===== src/rtl/ex_alu_arbiter.sv =====
`default_nettype none
// ============================================================================
// Module   : ex_alu_arbiter
// Purpose  : Shares one EX-stage ALU between two issue lanes. A round-robin
//            arbiter grants at most one request per cycle. The granted
//            operation is computed and held in a one-entry result register
//            together with its source lane, tag and illegal-code flag.
// Ports    : clk, rst              - clock, async active-high reset
//            in_valid0/1           - lane request valid
//            out_ready0/1          - lane request accepted this cycle
//            in_ALUFun0/1          - 4-bit ALU function per lane
//            in_dataA0/1           - operand A (shift amount in [4:0])
//            in_dataB0/1           - operand B
//            in_tag0/1             - request tag
//            out_valid / in_ready  - result handshake toward MEM/writeback
//            out_result, out_src,
//            out_tag, out_illegal  - registered result fields
//            out_gnt_cnt0/1        - saturating per-lane grant counters
// Revision : 1.0 - initial release
// ============================================================================
module ex_alu_arbiter #(
  parameter int TAG_W = 4,
  parameter int CNT_W = 16
) (
  input  logic             clk,
  input  logic             rst,
  input  logic             in_valid0,
  output logic             out_ready0,
  input  logic [3:0]       in_ALUFun0,
  input  logic [31:0]      in_dataA0,
  input  logic [31:0]      in_dataB0,
  input  logic [TAG_W-1:0] in_tag0,
  input  logic             in_valid1,
  output logic             out_ready1,
  input  logic [3:0]       in_ALUFun1,
  input  logic [31:0]      in_dataA1,
  input  logic [31:0]      in_dataB1,
  input  logic [TAG_W-1:0] in_tag1,
  output logic             out_valid,
  input  logic             in_ready,
  output logic [31:0]      out_result,
  output logic             out_src,
  output logic [TAG_W-1:0] out_tag,
  output logic             out_illegal,
  output logic [CNT_W-1:0] out_gnt_cnt0,
  output logic [CNT_W-1:0] out_gnt_cnt1
);

  localparam logic [CNT_W-1:0] CNT_MAX = {CNT_W{1'b1}};

  // Priority pointer: lane that wins when both lanes request together.
  logic             ptr;
  logic             slot_free;
  logic             gnt0;
  logic             gnt1;
  logic             accept0;
  logic             accept1;
  logic             accept;
  logic [3:0]       sel_fun;
  logic [31:0]      sel_a;
  logic [31:0]      sel_b;
  logic [TAG_W-1:0] sel_tag;
  logic [31:0]      alu_result;
  logic             alu_illegal;

  assign slot_free = !out_valid || in_ready;
  assign gnt0      = in_valid0 && (!in_valid1 || !ptr);
  assign gnt1      = in_valid1 && (!in_valid0 || ptr);

  // Readies are forced low during reset so no requester sees a handshake
  // that the register will never capture.
  assign out_ready0 = gnt0 && slot_free && !rst;
  assign out_ready1 = gnt1 && slot_free && !rst;

  assign accept0 = in_valid0 && out_ready0;
  assign accept1 = in_valid1 && out_ready1;
  assign accept  = accept0 || accept1;

  // Operand mux: grants are one-hot, so selecting on lane 1 is sufficient.
  assign sel_fun = accept1 ? in_ALUFun1 : in_ALUFun0;
  assign sel_a   = accept1 ? in_dataA1  : in_dataA0;
  assign sel_b   = accept1 ? in_dataB1  : in_dataB0;
  assign sel_tag = accept1 ? in_tag1    : in_tag0;

  always_comb begin
    alu_result  = 32'h0;
    alu_illegal = 1'b0;
    case (sel_fun)
      4'b0000, 4'b0010: alu_result = sel_a + sel_b;
      4'b0001, 4'b0011: alu_result = sel_a - sel_b;
      4'b0100:          alu_result = sel_a & sel_b;
      4'b0101:          alu_result = sel_a | sel_b;
      4'b0110:          alu_result = sel_a ^ sel_b;
      4'b1000:          alu_result = sel_b << sel_a[4:0];
      4'b1001:          alu_result = sel_b >> sel_a[4:0];
      4'b1010:          alu_result = {sel_b[15:0], 16'h0000};
      4'b1100:          alu_result = {31'h0, (sel_a < sel_b)};
      default: begin
        alu_result  = 32'h0;
        alu_illegal = 1'b1;
      end
    endcase
  end

  // Result register: reload on accept (also covers pop+accept in one cycle),
  // otherwise drain on pop. Fields are left untouched when not loading.
  always_ff @(posedge clk or posedge rst) begin
    if (rst) begin
      out_valid   <= 1'b0;
      out_result  <= 32'h0;
      out_src     <= 1'b0;
      out_tag     <= '0;
      out_illegal <= 1'b0;
      ptr         <= 1'b0;
    end else if (accept) begin
      out_valid   <= 1'b1;
      out_result  <= alu_result;
      out_src     <= accept1;
      out_tag     <= sel_tag;
      out_illegal <= alu_illegal;
      ptr         <= !accept1;
    end else if (in_ready) begin
      out_valid   <= 1'b0;
    end
  end

  always_ff @(posedge clk or posedge rst) begin
    if (rst) begin
      out_gnt_cnt0 <= '0;
      out_gnt_cnt1 <= '0;
    end else begin
      if (accept0 && (out_gnt_cnt0 != CNT_MAX)) begin
        out_gnt_cnt0 <= out_gnt_cnt0 + 1'b1;
      end
      if (accept1 && (out_gnt_cnt1 != CNT_MAX)) begin
        out_gnt_cnt1 <= out_gnt_cnt1 + 1'b1;
      end
    end
  end

endmodule
`default_nettype wire

===== config.mk =====
export PLATFORM = asap7
export DESIGN_NAME = ex_alu_arbiter
export DESIGN_NICKNAME = d
export VERILOG_FILES = /design/src/rtl/ex_alu_arbiter.sv
export SDC_FILE = /design/constraint.sdc
export NUM_CORES = 1
export LEC_CHECK = 0
export BUFFER_PORTS_ARGS = -buffer_cell BUFx2_ASAP7_75t_R
export CORE_ASPECT_RATIO = 1.75
export CORE_MARGIN = 3
export CORE_UTILIZATION = 30
export CORNER = TC
export DETAILED_ROUTE_END_ITERATION = 10
export GPL_TIMING_DRIVEN = 1
export PLACE_DENSITY = 0.46
export SLEW_MARGIN = 20
export SYNTH_ARGS = -nofsm -noshare
export SYNTH_HDL_FRONTEND = slang
export SYNTH_SLANG_ARGS = --single-unit
export TNS_END_PERCENT = 100

===== constraint.sdc =====
# times in ps, capacitances in fF
create_clock -name clk -period 880 [get_ports clk]
set_input_delay 176 -clock clk [delete_from_list [all_inputs] [get_ports clk]]
set_output_delay 176 -clock clk [all_outputs]
set_load 1 [all_outputs]

===== asap7_excerpts/config.mk =====
# Excerpt of asap7/config.mk
# The design's config.mk overrides what is set with ?=.
export DONT_USE_CELLS          = *x1p*_ASAP7* *xp*_ASAP7*
export DONT_USE_CELLS          += SDF* ICG*
export MIN_ROUTING_LAYER       ?= M2
export MIN_CLK_ROUTING_LAYER   ?= M4
export MAX_ROUTING_LAYER       ?= M7

===== asap7_excerpts/tech.lef =====
# Excerpt of asap7/lef/asap7_tech_1x_201209.lef
LAYER M2
  TYPE ROUTING ;
  DIRECTION HORIZONTAL ;
  WIDTH 0.018 ;
  PITCH 0.045 0.036 ;
END M2
LAYER M3
  TYPE ROUTING ;
  DIRECTION VERTICAL ;
  PITCH 0.036 ;
  WIDTH 0.018 ;
END M3
LAYER M4
  TYPE ROUTING ;
  DIRECTION HORIZONTAL ;
  PITCH 0.048 ;
  WIDTH 0.024 ;
END M4
LAYER M5
  TYPE ROUTING ;
  DIRECTION VERTICAL ;
  PITCH 0.048 ;
  WIDTH 0.024 ;
END M5
LAYER M6
  TYPE ROUTING ;
  DIRECTION HORIZONTAL ;
  PITCH 0.064 ;
  WIDTH 0.032 ;
END M6
LAYER M7
  TYPE ROUTING ;
  DIRECTION VERTICAL ;
  PITCH 0.064 ;
  WIDTH 0.032 ;
  TYPE ROUTING ;
  DIRECTION VERTICAL ;
END M7
# Excerpt of asap7/lef/asap7sc7p5t_28_R_1x_220121a.lef
SITE asap7sc7p5t
  CLASS CORE ;
  SIZE 0.054 BY 0.270 ;
END asap7sc7p5t

===== asap7_excerpts/setRC.tcl =====
# Excerpt of asap7/setRC.tcl
# Resistance in kohm and capacitance in fF, per um of wire. Final timing uses extracted values instead.
set_layer_rc -layer M2 -resistance 4.62311E-02 -capacitance 1.84542E-01
set_layer_rc -layer M3 -resistance 3.63251E-02 -capacitance 1.53955E-01
set_layer_rc -layer M4 -resistance 2.03083E-02 -capacitance 1.89434E-01
set_layer_rc -layer M5 -resistance 1.93005E-02 -capacitance 1.71593E-01
set_layer_rc -layer M6 -resistance 1.18619E-02 -capacitance 1.76146E-01
set_layer_rc -layer M7 -resistance 1.25311E-02 -capacitance 1.47030E-01
set_wire_rc -signal -resistance 3.23151E-02 -capacitance 1.73323E-01
set_wire_rc -clock -resistance 5.13971E-02 -capacitance 1.44549E-01

===== asap7_excerpts/cells.lib =====
/* An excerpt, not the whole library; the values are those that the flow read. It holds, for a
   selection of cell families, the type with the most total area after synthesis of the first run.
   Some cells of the worst setup path after synthesis of the first run are included. Delay tables
   are given for some arcs of that path, cut to the rows and columns near its slews and loads. Where
   several tables fit an arc's edges, the slowest sets its delay; tables that set no delay on this
   path are left out. All files have the units and conditions of the first. Everything else is left
   out. */
/* asap7/lib/NLDM/asap7sc7p5t_AO_RVT_TT_nldm_211120.lib.gz */
library (asap7sc7p5t_AO_RVT_TT_nldm_211120) {
  delay_model : table_lookup;
  capacitive_load_unit (1,ff);
  leakage_power_unit : "1pW";
  time_unit : "1ps";
  voltage_unit : "1V";
  nom_temperature : 25;
  nom_voltage : 0.7;
  operating_conditions (PVT_0P7V_25C) {
    process : 1;
    temperature : 25;
    voltage : 0.7;
  }
  lu_table_template (delay_template_7x7_x1) {
    variable_1 : input_net_transition;
    variable_2 : total_output_net_capacitance;
  }
  cell (AO21x1_ASAP7_75t_R) {
    area : 0.08748;
    leakage_power () {
      value : 121.333;
    }
    pin (Y) {
      direction : output;
      function : "(A1 * A2) + (B)";
    }
    pin (A1) {
      direction : input;
      capacitance : 0.556025;
    }
    pin (A2) {
      direction : input;
      capacitance : 0.57002;
    }
    pin (B) {
      direction : input;
      capacitance : 0.570737;
    }
  }
  cell (AOI211x1_ASAP7_75t_R) {
    area : 0.17496;
    pin (Y) {
      direction : output;
      function : "(!A1 * !B * !C) + (!A2 * !B * !C)";
      timing () {
        related_pin : "A2";
        timing_sense : negative_unate;
        timing_type : combinational;
        cell_fall (delay_template_7x7_x1) {
          index_1 ("20, 40");
          index_2 ("1.44, 2.88, 5.76");
          values ( \
            "23.7347, 32.1728, 48.5665", \
            "30.3451, 38.8025, 55.4117" \
          );
        }
      }
    }
    pin (A1) {
      direction : input;
      capacitance : 0.821352;
    }
    pin (A2) {
      direction : input;
      capacitance : 0.905058;
    }
    pin (B) {
      direction : input;
      capacitance : 0.880672;
    }
    pin (C) {
      direction : input;
      capacitance : 0.96419;
    }
  }
}
/* asap7/lib/NLDM/asap7sc7p5t_INVBUF_RVT_TT_nldm_220122.lib.gz */
library (asap7sc7p5t_INVBUF_RVT_TT_nldm_211120) {
  lu_table_template (delay_template_7x7_x1) {
    variable_1 : input_net_transition;
    variable_2 : total_output_net_capacitance;
  }
  cell (BUFx2_ASAP7_75t_R) {
    area : 0.0729;
    pin (Y) {
      direction : output;
      function : "A";
      timing () {
        related_pin : "A";
        timing_sense : positive_unate;
        timing_type : combinational;
        cell_rise (delay_template_7x7_x1) {
          index_1 ("10, 20, 40");
          index_2 ("5.76, 11.52, 23.04");
          values ( \
            "28.3809, 39.8884, 62.7182", \
            "31.5351, 43.0399, 65.9169", \
            "37.1229, 48.6769, 71.4952" \
          );
        }
      }
    }
    pin (A) {
      direction : input;
      capacitance : 0.534279;
    }
  }
  cell (INVx3_ASAP7_75t_R) {
    area : 0.0729;
    pin (Y) {
      direction : output;
      function : "!A";
      timing () {
        related_pin : "A";
        timing_sense : negative_unate;
        timing_type : combinational;
        cell_rise (delay_template_7x7_x1) {
          index_1 ("10, 20");
          index_2 ("2.88, 5.76");
          values ( \
            "9.49277, 13.3293", \
            "12.6132, 17.0909" \
          );
        }
      }
    }
    pin (A) {
      direction : input;
      capacitance : 1.76686;
    }
  }
}
/* asap7/lib/NLDM/asap7sc7p5t_OA_RVT_TT_nldm_211120.lib.gz */
library (asap7sc7p5t_OA_RVT_TT_nldm_211120) {
  lu_table_template (delay_template_7x7_x1) {
    variable_1 : input_net_transition;
    variable_2 : total_output_net_capacitance;
  }
  cell (OAI21x1_ASAP7_75t_R) {
    area : 0.11664;
    pin (Y) {
      direction : output;
      function : "(!A1 * !A2) + (!B)";
      timing () {
        related_pin : "A1";
        timing_sense : negative_unate;
        timing_type : combinational;
        cell_rise (delay_template_7x7_x1) {
          index_1 ("40, 80");
          index_2 ("2.88, 5.76, 11.52");
          values ( \
            "30.292, 41.7025, 63.7443", \
            "39.9554, 54.438, 77.4349" \
          );
        }
      }
    }
    pin (A1) {
      direction : input;
      capacitance : 1.1124;
    }
    pin (A2) {
      direction : input;
      capacitance : 0.952497;
    }
    pin (B) {
      direction : input;
      capacitance : 1.25069;
    }
  }
}
/* asap7/lib/NLDM/asap7sc7p5t_SEQ_RVT_TT_nldm_220123.lib */
library (asap7sc7p5t_SEQ_RVT_TT_nldm_220123) {
  cell (DFFASRHQNx1_ASAP7_75t_R) {
    area : 0.37908;
    leakage_power () {
      value : 288.555;
    }
    pin (QN) {
      direction : output;
      function : "IQN";
    }
    pin (CLK) {
      direction : input;
      capacitance : 0.462899;
    }
    pin (D) {
      direction : input;
      capacitance : 0.561679;
    }
    pin (RESETN) {
      direction : input;
      capacitance : 0.73979;
    }
    pin (SETN) {
      direction : input;
      capacitance : 1.07945;
    }
    ff (IQN,IQNN) {
      clear : "!SETN";
      clocked_on : "CLK";
      next_state : "!D";
      preset : "!RESETN";
    }
  }
}
/* asap7/lib/NLDM/asap7sc7p5t_SIMPLE_RVT_TT_nldm_211120.lib.gz */
library (asap7sc7p5t_SIMPLE_RVT_TT_nldm_211120) {
  lu_table_template (delay_template_7x7_x1) {
    variable_1 : input_net_transition;
    variable_2 : total_output_net_capacitance;
  }
  cell (AND2x2_ASAP7_75t_R) {
    area : 0.08748;
    leakage_power () {
      value : 149.786;
    }
    pin (Y) {
      direction : output;
      function : "(A * B)";
    }
    pin (A) {
      direction : input;
      capacitance : 0.483326;
    }
    pin (B) {
      direction : input;
      capacitance : 0.526322;
    }
  }
  cell (AND2x4_ASAP7_75t_R) {
    area : 0.1458;
    pin (Y) {
      direction : output;
      function : "(A * B)";
      timing () {
        related_pin : "B";
        timing_sense : positive_unate;
        timing_type : combinational;
        cell_fall (delay_template_7x7_x1) {
          index_1 ("5, 10, 20");
          index_2 ("2.88, 5.76, 11.52");
          values ( \
            "18.3162, 21.3482, 26.6195", \
            "19.9531, 23.0185, 28.2811", \
            "23.5853, 26.6441, 31.7598" \
          );
        }
      }
    }
    pin (A) {
      direction : input;
      capacitance : 1.02282;
    }
    pin (B) {
      direction : input;
      capacitance : 0.986417;
    }
  }
  cell (FAx1_ASAP7_75t_R) {
    area : 0.20412;
    pin (CON) {
      direction : output;
      function : "(!A * !B) + (!A * !CI) + (!B * !CI)";
      timing () {
        related_pin : "A";
        timing_sense : negative_unate;
        timing_type : combinational;
        when : "(!B * CI)";
        cell_fall (delay_template_7x7_x1) {
          index_1 ("20, 40");
          index_2 ("1.44, 2.88");
          values ( \
            "22.9261, 31.3277", \
            "27.4998, 36.1978" \
          );
        }
      }
    }
    pin (SN) {
      direction : output;
      function : "(A * B * !CI) + (A * !B * CI) + (!A * B * CI) + (!A * !B * !CI)";
    }
    pin (A) {
      direction : input;
      capacitance : 1.82696;
    }
    pin (B) {
      direction : input;
      capacitance : 1.99671;
    }
    pin (CI) {
      direction : input;
      capacitance : 1.49446;
    }
  }
  cell (OR4x1_ASAP7_75t_R) {
    area : 0.10206;
    pin (Y) {
      direction : output;
      function : "(A) + (B) + (C) + (D)";
      timing () {
        related_pin : "D";
        timing_sense : positive_unate;
        timing_type : combinational;
        cell_fall (delay_template_7x7_x1) {
          index_1 ("10, 20, 40");
          index_2 ("0.72, 1.44");
          values ( \
            "37.6846, 41.7428", \
            "39.549, 43.6281", \
            "42.9612, 47.0284" \
          );
        }
      }
    }
    pin (A) {
      direction : input;
      capacitance : 0.596175;
    }
    pin (B) {
      direction : input;
      capacitance : 0.551855;
    }
    pin (C) {
      direction : input;
      capacitance : 0.547777;
    }
    pin (D) {
      direction : input;
      capacitance : 0.567232;
    }
  }
}

# ---- After elaboration in Yosys (flattened, before gate mapping)
# Index checks and enable logic that the tools add are counted.
dict set report totals {
  reg_bits 72
  inputBits 149
  out_inout_bits 73
  word_cells 63
}
dict set report classes {
  addsub 4
  n_lt_le_gt_ge 1
  n_eq_ne 12
  n_shift 2
  mux 8
  n_bitwise 3
  n_reduce_logical 25
}
# op count
set op_table {}
lappend op_table {{$pmux 32 s9} 1}
lappend op_table {{$mux 32} 2}
lappend op_table {{$add 16x1->16 const B} 2}
lappend op_table {{$add 32x32->32} 1}
lappend op_table {{$and 32x32->32} 1}
lappend op_table {{$lt 32x32->1} 1}
lappend op_table {{$ne 16x16->1 const B} 2}
lappend op_table {{$or 32x32->32} 1}
lappend op_table {{$shl 32x5->32} 1}
lappend op_table {{$shr 32x5->32} 1}
lappend op_table {{$sub 32x32->32} 1}
lappend op_table {{$xor 32x32->32} 1}
lappend op_table {{$eq 4x4->1 const B} 4}
lappend op_table {{$eq 4x3->1 const B} 3}
lappend op_table {{$reduce_or 11->1} 1}
lappend op_table {{$logic_and 1x1->1} 10}
lappend op_table {{$eq 4x2->1 const B} 2}
lappend op_table {{$mux 4} 2}
lappend op_table {{$logic_not 1->1} 6}
lappend op_table {{$eq 4x1->1 const B} 1}
lappend op_table {{$logic_not 4->1} 1}
lappend op_table {{$logic_or 1x1->1} 4}
lappend op_table {{$reduce_or 2->1} 2}
lappend op_table {{$mux 1} 3}
lappend op_table {{$reduce_bool 2->1} 1}

# ---- Depth between registers and ports, before layout
# Gate-level depths: netlist of the first run.
dict set report depth {
  depth_word 10
  ltp_mapped 19
  ltp_nobuf 16
}

# ---- Least setup slack after synthesis of the first run
# Ideal clock, no wire load.
dict set report synth_path {
  kind {input -> register}
  from {in in_valid0}
  to {reg out_result[28]}
  setup_time_ps 8.4
  arrival_time_ps 702.1
  t_required_ps 871.6
  slack_ps 169.5
  stages 19
  path_buffers 3
  path_cell_list {AND2x4 -> OR4x1 -> BUFx6f -> INVx3 -> BUFx2 -> BUFx2 -> AND2x2 -> OAI21x1 -> INVx1 -> FAx1 -> AO211x2 -> AOI22x1 -> AOI211x1 -> OAI21x1 -> AOI21x1 -> OA211x2 -> OA211x2 -> AO21x1 -> OA33x2}
}
dict set report synth_via {
  elab_chain_len 10
  word_cells_on_any_way 35
  cone_classes {add/sub: 2; eq/ne: 10; shift: 2; mux: 4; bitwise: 3; reduce/logical: 14}
}
# element line_no
set synth_lines {}
lappend synth_lines {{start, declared} 27} ;# input logic in_valid0,
lappend synth_lines {{parallel branches: the longest is 10 deep, another holds $sub 32x32->32} -}
lappend synth_lines {{end signal, assigned} 117} ;# out_result <= alu_result;
lappend synth_lines {{end, declared} 41} ;# output logic [31:0] out_result,
# Several ways; the timed one is not identified.
# A chain may end at the register's enable or synchronous reset.

# ---- Worst setup path after layout of the first run
dict set report layout_path {
  from {in in_ready}
  to {reg out_result[24]}
}
dict set report layout_via {
  elab_chain_len 8
  word_cells_on_any_way 32
  cone_classes {add/sub: 2; eq/ne: 10; shift: 2; mux: 4; bitwise: 3; reduce/logical: 11}
}
# element line_no
set layout_lines {}
lappend layout_lines {{start, declared} 40} ;# input logic in_ready,
lappend layout_lines {{$logic_or 1x1->1 *} 66} ;# assign slot_free = !out_valid || in_ready;
lappend layout_lines {{parallel branches: the longest is 7 deep, another holds $sub 32x32->32} -}
# Every way passes the cells marked *.

# ---- Use of the excerpt's cells after synthesis of the first run
# lib_cell count total_area_um2
set synth_cells_by_type {}
lappend synth_cells_by_type {DFFASRHQNx1 72 27.294}
lappend synth_cells_by_type {AO21x1 267 23.357}
lappend synth_cells_by_type {AND2x2 192 16.796}
lappend synth_cells_by_type {BUFx2 142 10.352}
lappend synth_cells_by_type {OAI21x1 44 5.132}
lappend synth_cells_by_type {AOI211x1 16 2.799}
lappend synth_cells_by_type {OR4x1 20 2.041}
lappend synth_cells_by_type {FAx1 1 0.204}
lappend synth_cells_by_type {AND2x4 1 0.146}
lappend synth_cells_by_type {INVx3 1 0.073}
lappend synth_cells_by_type {{types not in the excerpt (40)} 1337 141.863}
lappend synth_cells_by_type {{all cells} 2093 230.058}

# ---- Cell delays on the worst setup path before layout of the first run
# Ideal clock, no wire load.
dict set report synth_path_start {
  kind {input -> register}
  input_arrival_ps 176.0
}
# lib_cell arc edges input_slew_ps fanout output_load_fF cell_delay_ps out_arrival_ps
set synth_path_arcs {}
lappend synth_path_arcs {AND2x4 {B -> Y} {fall -> fall} 0.0 10 4.78 18.7 194.7}
lappend synth_path_arcs {OR4x1 {D -> Y} {fall -> fall} 13.8 1 1.20 41.1 235.8}
lappend synth_path_arcs {BUFx6f {A -> Y} {fall -> fall} 17.5 9 11.17 26.1 261.9}
lappend synth_path_arcs {INVx3 {A -> Y} {fall -> rise} 17.4 9 4.81 14.7 276.6}
lappend synth_path_arcs {BUFx2 {A -> Y} {rise -> rise} 18.2 10 6.63 32.7 309.3}
lappend synth_path_arcs {BUFx2 {A -> Y} {rise -> rise} 32.7 10 6.40 36.4 345.7}
lappend synth_path_arcs {AND2x2 {B -> Y} {rise -> rise} 32.0 2 1.61 27.6 373.2}
lappend synth_path_arcs {OAI21x1 {A1 -> Y} {rise -> fall} 13.1 4 2.82 15.7 388.9}
lappend synth_path_arcs {INVx1 {A -> Y} {fall -> rise} 27.4 2 2.26 21.0 409.9}
lappend synth_path_arcs {FAx1 {A -> CON} {rise -> fall} 26.1 2 1.81 26.5 436.4}
lappend synth_path_arcs {AO211x2 {C -> Y} {fall -> fall} 39.0 3 2.34 33.9 470.3}
lappend synth_path_arcs {AOI22x1 {B1 -> Y} {fall -> rise} 14.4 1 0.89 15.8 486.2}
lappend synth_path_arcs {AOI211x1 {A2 -> Y} {rise -> fall} 20.7 3 2.62 30.9 517.1}
lappend synth_path_arcs {OAI21x1 {A1 -> Y} {fall -> rise} 44.4 4 3.78 35.0 552.1}
lappend synth_path_arcs {AOI21x1 {A2 -> Y} {rise -> fall} 45.8 4 2.37 20.9 572.9}
lappend synth_path_arcs {OA211x2 {A1 -> Y} {fall -> fall} 25.4 3 2.42 39.3 612.2}
lappend synth_path_arcs {OA211x2 {A1 -> Y} {fall -> fall} 19.0 1 0.57 32.6 644.8}
lappend synth_path_arcs {AO21x1 {B -> Y} {fall -> fall} 12.6 1 0.55 22.0 666.8}
lappend synth_path_arcs {OA33x2 {B1 -> Y} {fall -> fall} 8.8 1 0.56 35.3 702.1}
dict set report synth_capture {
  arrival_time_ps 702.1
  t_required_ps 871.6
  slack_ps 169.5
}

==> results.tsv, run 1 <==
metric	value	unit
status	finished, final reports clean	
vias per cell	8.81	
cts bufs inserted	9	
die area	1150	sq um
fin. max-slew vios	0	
GPL Wtd Cong	0.651	
post-CTS setup buffers	0	
largest net degree at the start of global routing	180	
critical path depth	13	
multi-input logic area	182	sq um
Crit Path Category	in2reg	
hold_ws	58.3	ps
syn avg cell area	0.110	sq um
slew margin rel.	28.7	%
fin area	250	sq um
CTS tree	done	
Final Hold Fails	0	
num rows	134	
Iter 0 DRT Violations	541	
Post-Syn Area	230	sq um
CP startpoint kind	primary input	
worst r2r src	out_valid	
clk_skew	6.11	ps
Antenna Nets Post-Route	0	
Post-Synthesis Cells	2093	
total congestion overflow	0	
fin cells	2532	
Hold Path Depth	1	
DR WL/cell	3.88	microns
Main synth FF type	DFFASRHQNx1	
fillers	3896	
setup TNS	0	ps
total number of vias	22300	
CP cell instances	BUFx2 > NOR2x1 > OR4x1 > BUFx24 > AO21x1 > AND2x2 > OR3x1 > AO21x1 > OA211x2 > OA21x2 > OR5x1 > AO221x1 > OA21x2	
max frequency	1.37	GHz
routed wl M3	4830	microns
dpl hpwl	8110	microns
final setup vio count	0	
Top-Level Pins	222	
register area share after synthesis	11.9	%
Placed Cells	2516	
gr usage total	9.76	%
Ys Warns	1	
Yosys top cell area share	11.9	%
critical path endpoint category	flip-flop	
H-tree Lvls	3	
# resized after CTS	0	
commonest non-fill, non-tap cells in the layout	267 x AO21x1, 222 x BUFx2, 192 x AND2x2	
commonest non-fill, non-tap cell in the layout	AO21x1	
Clock Latency Late Sink	61	ps
Max Cap Viol	0	
HP Class	reg2reg	
worst vdd ir	0.00164	V
Nets	2409	
FF/Latch Area	27.3	sq um
Placed Area	247	sq um
vias in the first global route	19500	
r2r setup slk	202	ps
worst min-delay path endpoint	out_result[10]	
crit-path max FO	179	
R2R Path End	out_result[24]	
P per Cell Area	3470	nW/um^2
M4 wire length	1120	microns
Required @ worst endpoint	932	ps
Hold Buf Count CTS	0	
crit share post-route	83.0	%
worst hold start	out_result[10]	
CP startpoint	in_ready	
number of buffers and inverters on the critical path	2	
Die Y	42.6	microns
first-pass GRT wire length	13400	microns
DRT Wirelength	9840	microns
clock sinks	72	
Largest stage delay, worst path	87	ps
root buffer cell	BUFx8	
CP arrival	782	ps
Tmin final	731	ps
Area Overhead vs Synth	8.63	%
leak pwr	190	nW
die width	26.9	microns
Cell variety after synth	50	
slowest stage cell, crit path	AO21x1	
leading cell types by total area after synthesis	DFFASRHQNx1 12%, AO21x1 10%, AND2x2 7.3%	
Reg clk slew, reported paths	21	ps
Worst Tran Pin Value	228	ps
FF+latch count, synth	72	
# diodes	0	
Top delay family on crit path	simple AND/OR/NAND/NOR gates	
share of cells above drive strength 1	40.1	%
wire length on M2	3230	microns
Pre-Repair DR Iteration Count	5	
reg2reg path depth	12	
setup repair after global routing missed its margin	no	
Initial Utilization	30.4	%
port bufs	221	
Clock Tree Buf Depth	2	
Core Region	756	sq um
largest area contributor in the netlist	DFFASRHQNx1	
DRC viols	0	
ys async rst share	100	%
## logic make-up (layout without fill, tap and decap cells)
kind of cell	Yosys count	after routing	synth area share [%]
other	1	72	0.0190
buffers and inverters	334	434	8.95
flip-flops	72	72	11.9
adder cells (fa/ha/maj)	38	38	2.20
XOR/XNOR	113	113	7.88
AO/OA/AOI/OAI	744	744	36.8
AND/OR/NAND/NOR	791	791	32.3
## report_power, final
group / internal [W] / total, W / switching [W]
clock network: 0.0000437 / 0.0000885 / 0.0000448
logic: 0.000284 / 0.000624 / 0.000340
registers: 0.000132 / 0.000153 / 0.0000209
total: 0.000460 / 0.000866 / 0.000406
## cell usage after synthesis, types with 14 or more instances
library cell	count
BUFx2	142
OA33x2	14
NOR2x1	57
AND3x1	92
OR2x2	64
NAND2x1	103
AND2x2	192
OA21x2	89
OA211x2	78
AND4x1	14
AOI211x1	16
OR3x1	117
XNOR2x2	56
XOR2x2	56
MAJx2	37
OR4x1	20
AO32x1	16
AND5x1	98
AO21x1	267
AO22x1	20
AOI22x1	16
INVx1	166
OAI21x1	44
DFFASRHQNx1	72
AO221x1	66
OA22x2	20
AOI21x1	63
BUFx3	16
OR5x1	17
## state kept, by name, indices dropped and copies added (netlist names)
signal and flops:
out_gnt_cnt0 16, out_gnt_cnt1 16, out_illegal 1, out_result 32, out_src 1, out_tag 4, out_valid 1, ptr 1
## per-stage QoR
stage                     setup slack (ps)  total power [W]  util [%]
after floorplan                        170         0.000637         -
after global placement                 111         0.000776      32.7
after detailed placement               105         0.000779      32.7
after CTS                              170         0.000869      33.1
after global routing                   132         0.000899      33.1
final                                  149         0.000866      33.1
## worst max path at each step
stage | endpoint | slack (ps)
final | out_result[24] | 149
after global routing | out_result[24] | 132
after CTS | out_result[18] | 170
after detailed placement | out_result[18] | 105
after global placement | out_result[18] | 111
after floorplan | out_result[28] | 170
## routing by layer
layer / vias to the layer above / GRT usage, % / part of all wire, %
M1: 8021 / - / -
M2: 12500 / 18.6 / 33
M3: 1538 / 20.6 / 49
M4: 240 / 4.25 / 11
M5: 0 / 3.93 / 6.6
M6: 0 / 0 / 0
M7: - / 0 / 0
## worst reg2reg max path: cells and delay by family, from the launching register on
family                 cells  stage delay [ps]
AOI/OAI and AO/OA          6              295
and+or+nand+nor            5              256
DFF                        1               69
buffers and inverters      1               50
## cell type report
| class | instances | share of cell area [%] |
|---|---|---|
| Sequential cell | 72 | 10.9 |
| Tie cell | 72 | 1.26 |
| Inverter | 168 | 2.98 |
| Tap cell | 268 | 3.13 |
| Timing Repair Buffer | 250 | 7.83 |
| Clock inverter | 5 | 0.268 |
| Clock buffer | 11 | 0.741 |
| Multi-Input combinational cell | 1686 | 72.9 |
Note: power is estimated with default switching activity, not from simulation.
==> run 2, diff against run 1 <==
ABC_AREA = 1   (was unset)
PLACE_DENSITY = 0.45   (was 0.46)
clock period = 690 ps   (was 880 ps; I/O delays follow)
==> run 2 against run 1 <==
Total power rose by 51%. Combinational power rose by 58%. Core utilization rose by 0.39 points. Worst setup slack got worse by 91 ps. Highest routed layer is now M7.
==> results.tsv, run 2 <==
metric	value	unit	change
Largest stage delay, worst path	69	ps	-18 ps
Yosys top cell area share	14.9	%	+3.0 points
num rows	143		+6.7%
status	finished, final reports clean		
setup repair after global routing missed its margin	no		
Ys Warns	1		unchanged
vias in the first global route	21500		+10%
P per Cell Area	4550	nW/um^2	+31%
H-tree Lvls	3		unchanged
switching share of power	56.8	%	+9.9 points
syn avg cell area	0.105	sq um	-4.7%
leak pwr	203	nW	+6.7%
routed wl M3	6190	microns	+28%
Worst Tran Pin Value	211	ps	-17.0 ps
slowest stage cell, crit path	XNOR2x2		
fin cells	3016		+19%
Top reg by flops	out_result		
Placed Cells	3000		+19%
Pre-Repair DR Iteration Count	7		+2
Top-Level Pins	222		unchanged
Reg clk slew, reported paths	22	ps	+2 ps
commonest non-fill, non-tap cells in the layout	442 x NAND2x1, 327 x INVx1, 320 x OAI21x1		
CTS tree	done		
root buffer cell	BUFx8		
Post-Synthesis Cells	2475		+18%
max reg flops	32		unchanged
critical path endpoint category	flip-flop		
cell mode on critical path	NAND2x1		
number of buffers and inverters on the critical path	3		+1
max frequency	1.58	GHz	
wire length on M2	3160	microns	-2.2%
Initial Utilization	30.3	%	-0.16 points
die width	28.2	microns	+4.8%
Main synth FF type	DFFASRHQNx1		
ys async rst share	100	%	unchanged
port bufs	221		unchanged
DRT Wirelength	11500	microns	+17%
worst vdd ir	0.00128	V	-22%
total congestion overflow	0		unchanged
Antenna Nets Post-Route	0		unchanged
Core Region	857	sq um	+13%
Max Cap Viol	0		unchanged
P_int	0.000564	W	+23%
share of cells above drive strength 1	22.0	%	-18 points
fin. max-slew vios	0		unchanged
final setup vio count	0		unchanged
commonest non-fill, non-tap cell in the layout	NAND2x1		
die area	1270	sq um	+10%
clk_skew	6.49	ps	+0.381 ps
Clock Latency Late Sink	65	ps	+3 ps
register area share after synthesis	10.5	%	-1.3 points
clock sinks	72		unchanged
cts bufs inserted	9		unchanged
NetSw	0.000741	W	+83%
slew margin rel.	34.0	%	+5.3 points
dpl hpwl	10000	microns	+23%
vias per cell	7.68		-13%
worst slack, placed	14.0	ps	-90.9 ps
Nets	2875		+19%
total number of vias	23200		+3.8%
DR WL/cell	3.82	microns	-1.8%
CP startpoint kind	primary input		
register share of total power	15.6	%	-2.1 points
Top delay family on crit path	simple AND/OR/NAND/NOR gates		
FF+latch count, synth	72		unchanged
Iter 0 DRT Violations	325		-40%
Post-Syn Area	259	sq um	+13%
CP cell instances	BUFx2 > INVx1 > NOR2x1 > NAND2x2 > BUFx10 > OAI21x1 > NAND2x1 > XNOR2x2 > NAND2x1 > NOR2x1 > AND2x2 > NAND2x1 > NAND2x1 > NAND2x1 > NAND2x1 > AOI21x1 > NAND2x1 > AOI21x1		
Crit Path Category	in2reg		
HP Class	reg2reg		
M4 wire length	787	microns	-30%
Clock Tree Buf Depth	2		unchanged
Hold Buf Count CTS	0		unchanged
clock group share of total power	9.0	%	-1.2 points
Tmin final	632	ps	
count leader, synth	NAND2x1		
crit-path max FO	66		-63%
first-pass GRT wire length	15600	microns	+16%
Required @ worst endpoint	734	ps	-198 ps
crit share post-route	91.5	%	
DRC viols	0		unchanged
Cell variety after synth	40		-20%
hold_ws	56.9	ps	-1.43 ps
Area Overhead vs Synth	10.5	%	
fillers	4493		+15%
CP arrival	675	ps	-107 ps
setup TNS	0	ps	unchanged
Commonest cells post-synth	442 x NAND2x1, 329 x INVx1, 320 x OAI21x1, 307 x AOI21x1, 280 x NOR2x1		
biggest regs	out_result: 32 flops, out_gnt_cnt0: 16 flops, out_gnt_cnt1: 16 flops		
post-CTS setup buffers	0		unchanged
Final Hold Fails	0		unchanged
largest area contributor in the netlist	NAND2x1		
leading cell types by total area after synthesis	NAND2x1 15%, OAI21x1 14%, AOI21x1 14%		
GPL Wtd Cong	0.699		+7.4%
largest net degree at the start of global routing	67		-63%
Die Y	44.9	microns	+5.3%
final worst setup slack	58.4	ps	-90.7 ps
gr usage total	10.7	%	+0.97 points
# diodes	0		unchanged
# resized after CTS	0		unchanged
combinational share of power	75.4	%	+3.3 points
-- run 2: cell count changes after synthesis, sizes merged, moves of 73 or more --
cell,change
OA211,-73
AO21,-181
AOI21,+244
OAI21,+276
NAND3,+84
AND2,-82
AND5,-98
INV,+172
NAND2,+350
NOR2,+228
OR3,-84
-- run 2: area by class of cell --
| class | instances | area (sq um) | area share [%] |
|---|---|---|---|
| tap | 286 | 8.34 | 2.91 |
| multi-input combinational | 1959 | 208 | 72.6 |
| timing repair buffer | 271 | 21.5 | 7.49 |
| clock inverter | 7 | 1.65 | 0.575 |
| clock buffer | 9 | 1.57 | 0.550 |
| sequential | 72 | 27.3 | 9.52 |
| inverter | 340 | 15.1 | 5.27 |
| tie | 72 | 3.15 | 1.10 |
-- run 2: through the flow --
step                area [sq um]  total power, W  utilization, %
finish                       287         0.00131            33.4
global route                 287         0.00136            33.4
CTS                          287         0.00131            33.4
detailed placement           283         0.00119            33.1
global placement             283         0.00119            33.1
floorplan                    262        0.000962               -
-- run 2: cells by family (layout without fill, tap and decap cells) --
| kind of cell | count (synthesis) | in the layout | share of synthesized area [%] |
|---|---|---|---|
| adder cells (fa/ha/maj) | 7 | 7 | 0.382 |
| AO/OA/AOI/OAI | 816 | 816 | 35.8 |
| XOR/XNOR | 91 | 91 | 5.63 |
| other | 1 | 72 | 0.0169 |
| buffers and inverters | 443 | 627 | 9.28 |
| flip-flops | 72 | 72 | 10.5 |
| AND/OR/NAND/NOR | 1045 | 1045 | 38.4 |
-- run 2: power groups by stage --
stage	sequential (W)	combinational [W]	clock, W
5_1_grt	0.000207	0.00103	0.000124
6_report	0.000203	0.000985	0.000117
3_3_place_gp	0.000207	0.000984	0
2_1_floorplan	0.000201	0.000761	0
3_5_place_dp	0.000208	0.000985	0
4_1_cts	0.000205	0.000986	0.000121
-- run 2: path summary, 6_finish.rpt --
kind	startpoint	slack, ps	to	cells after the start
min in group asynchronous	rst	107	out_valid	3
min	out_gnt_cnt1[6]	57	out_gnt_cnt1[6]	1
max reg2reg	ptr	82	out_result[22]	16
max	in_valid1	58	out_result[22]	18
max in group asynchronous	rst	428	out_result[6]	4
min reg2reg	out_gnt_cnt1[6]	57	out_gnt_cnt1[6]	1
-- run 2: routing by layer --
metal / GRT usage (%) / share of wire, %
M4: 2.59 / 6.8
M6: 0.116 / 0.11
M3: 24.7 / 54
M2: 16.8 / 27
M5: 7.33 / 11
M7: 0.704 / 0.77
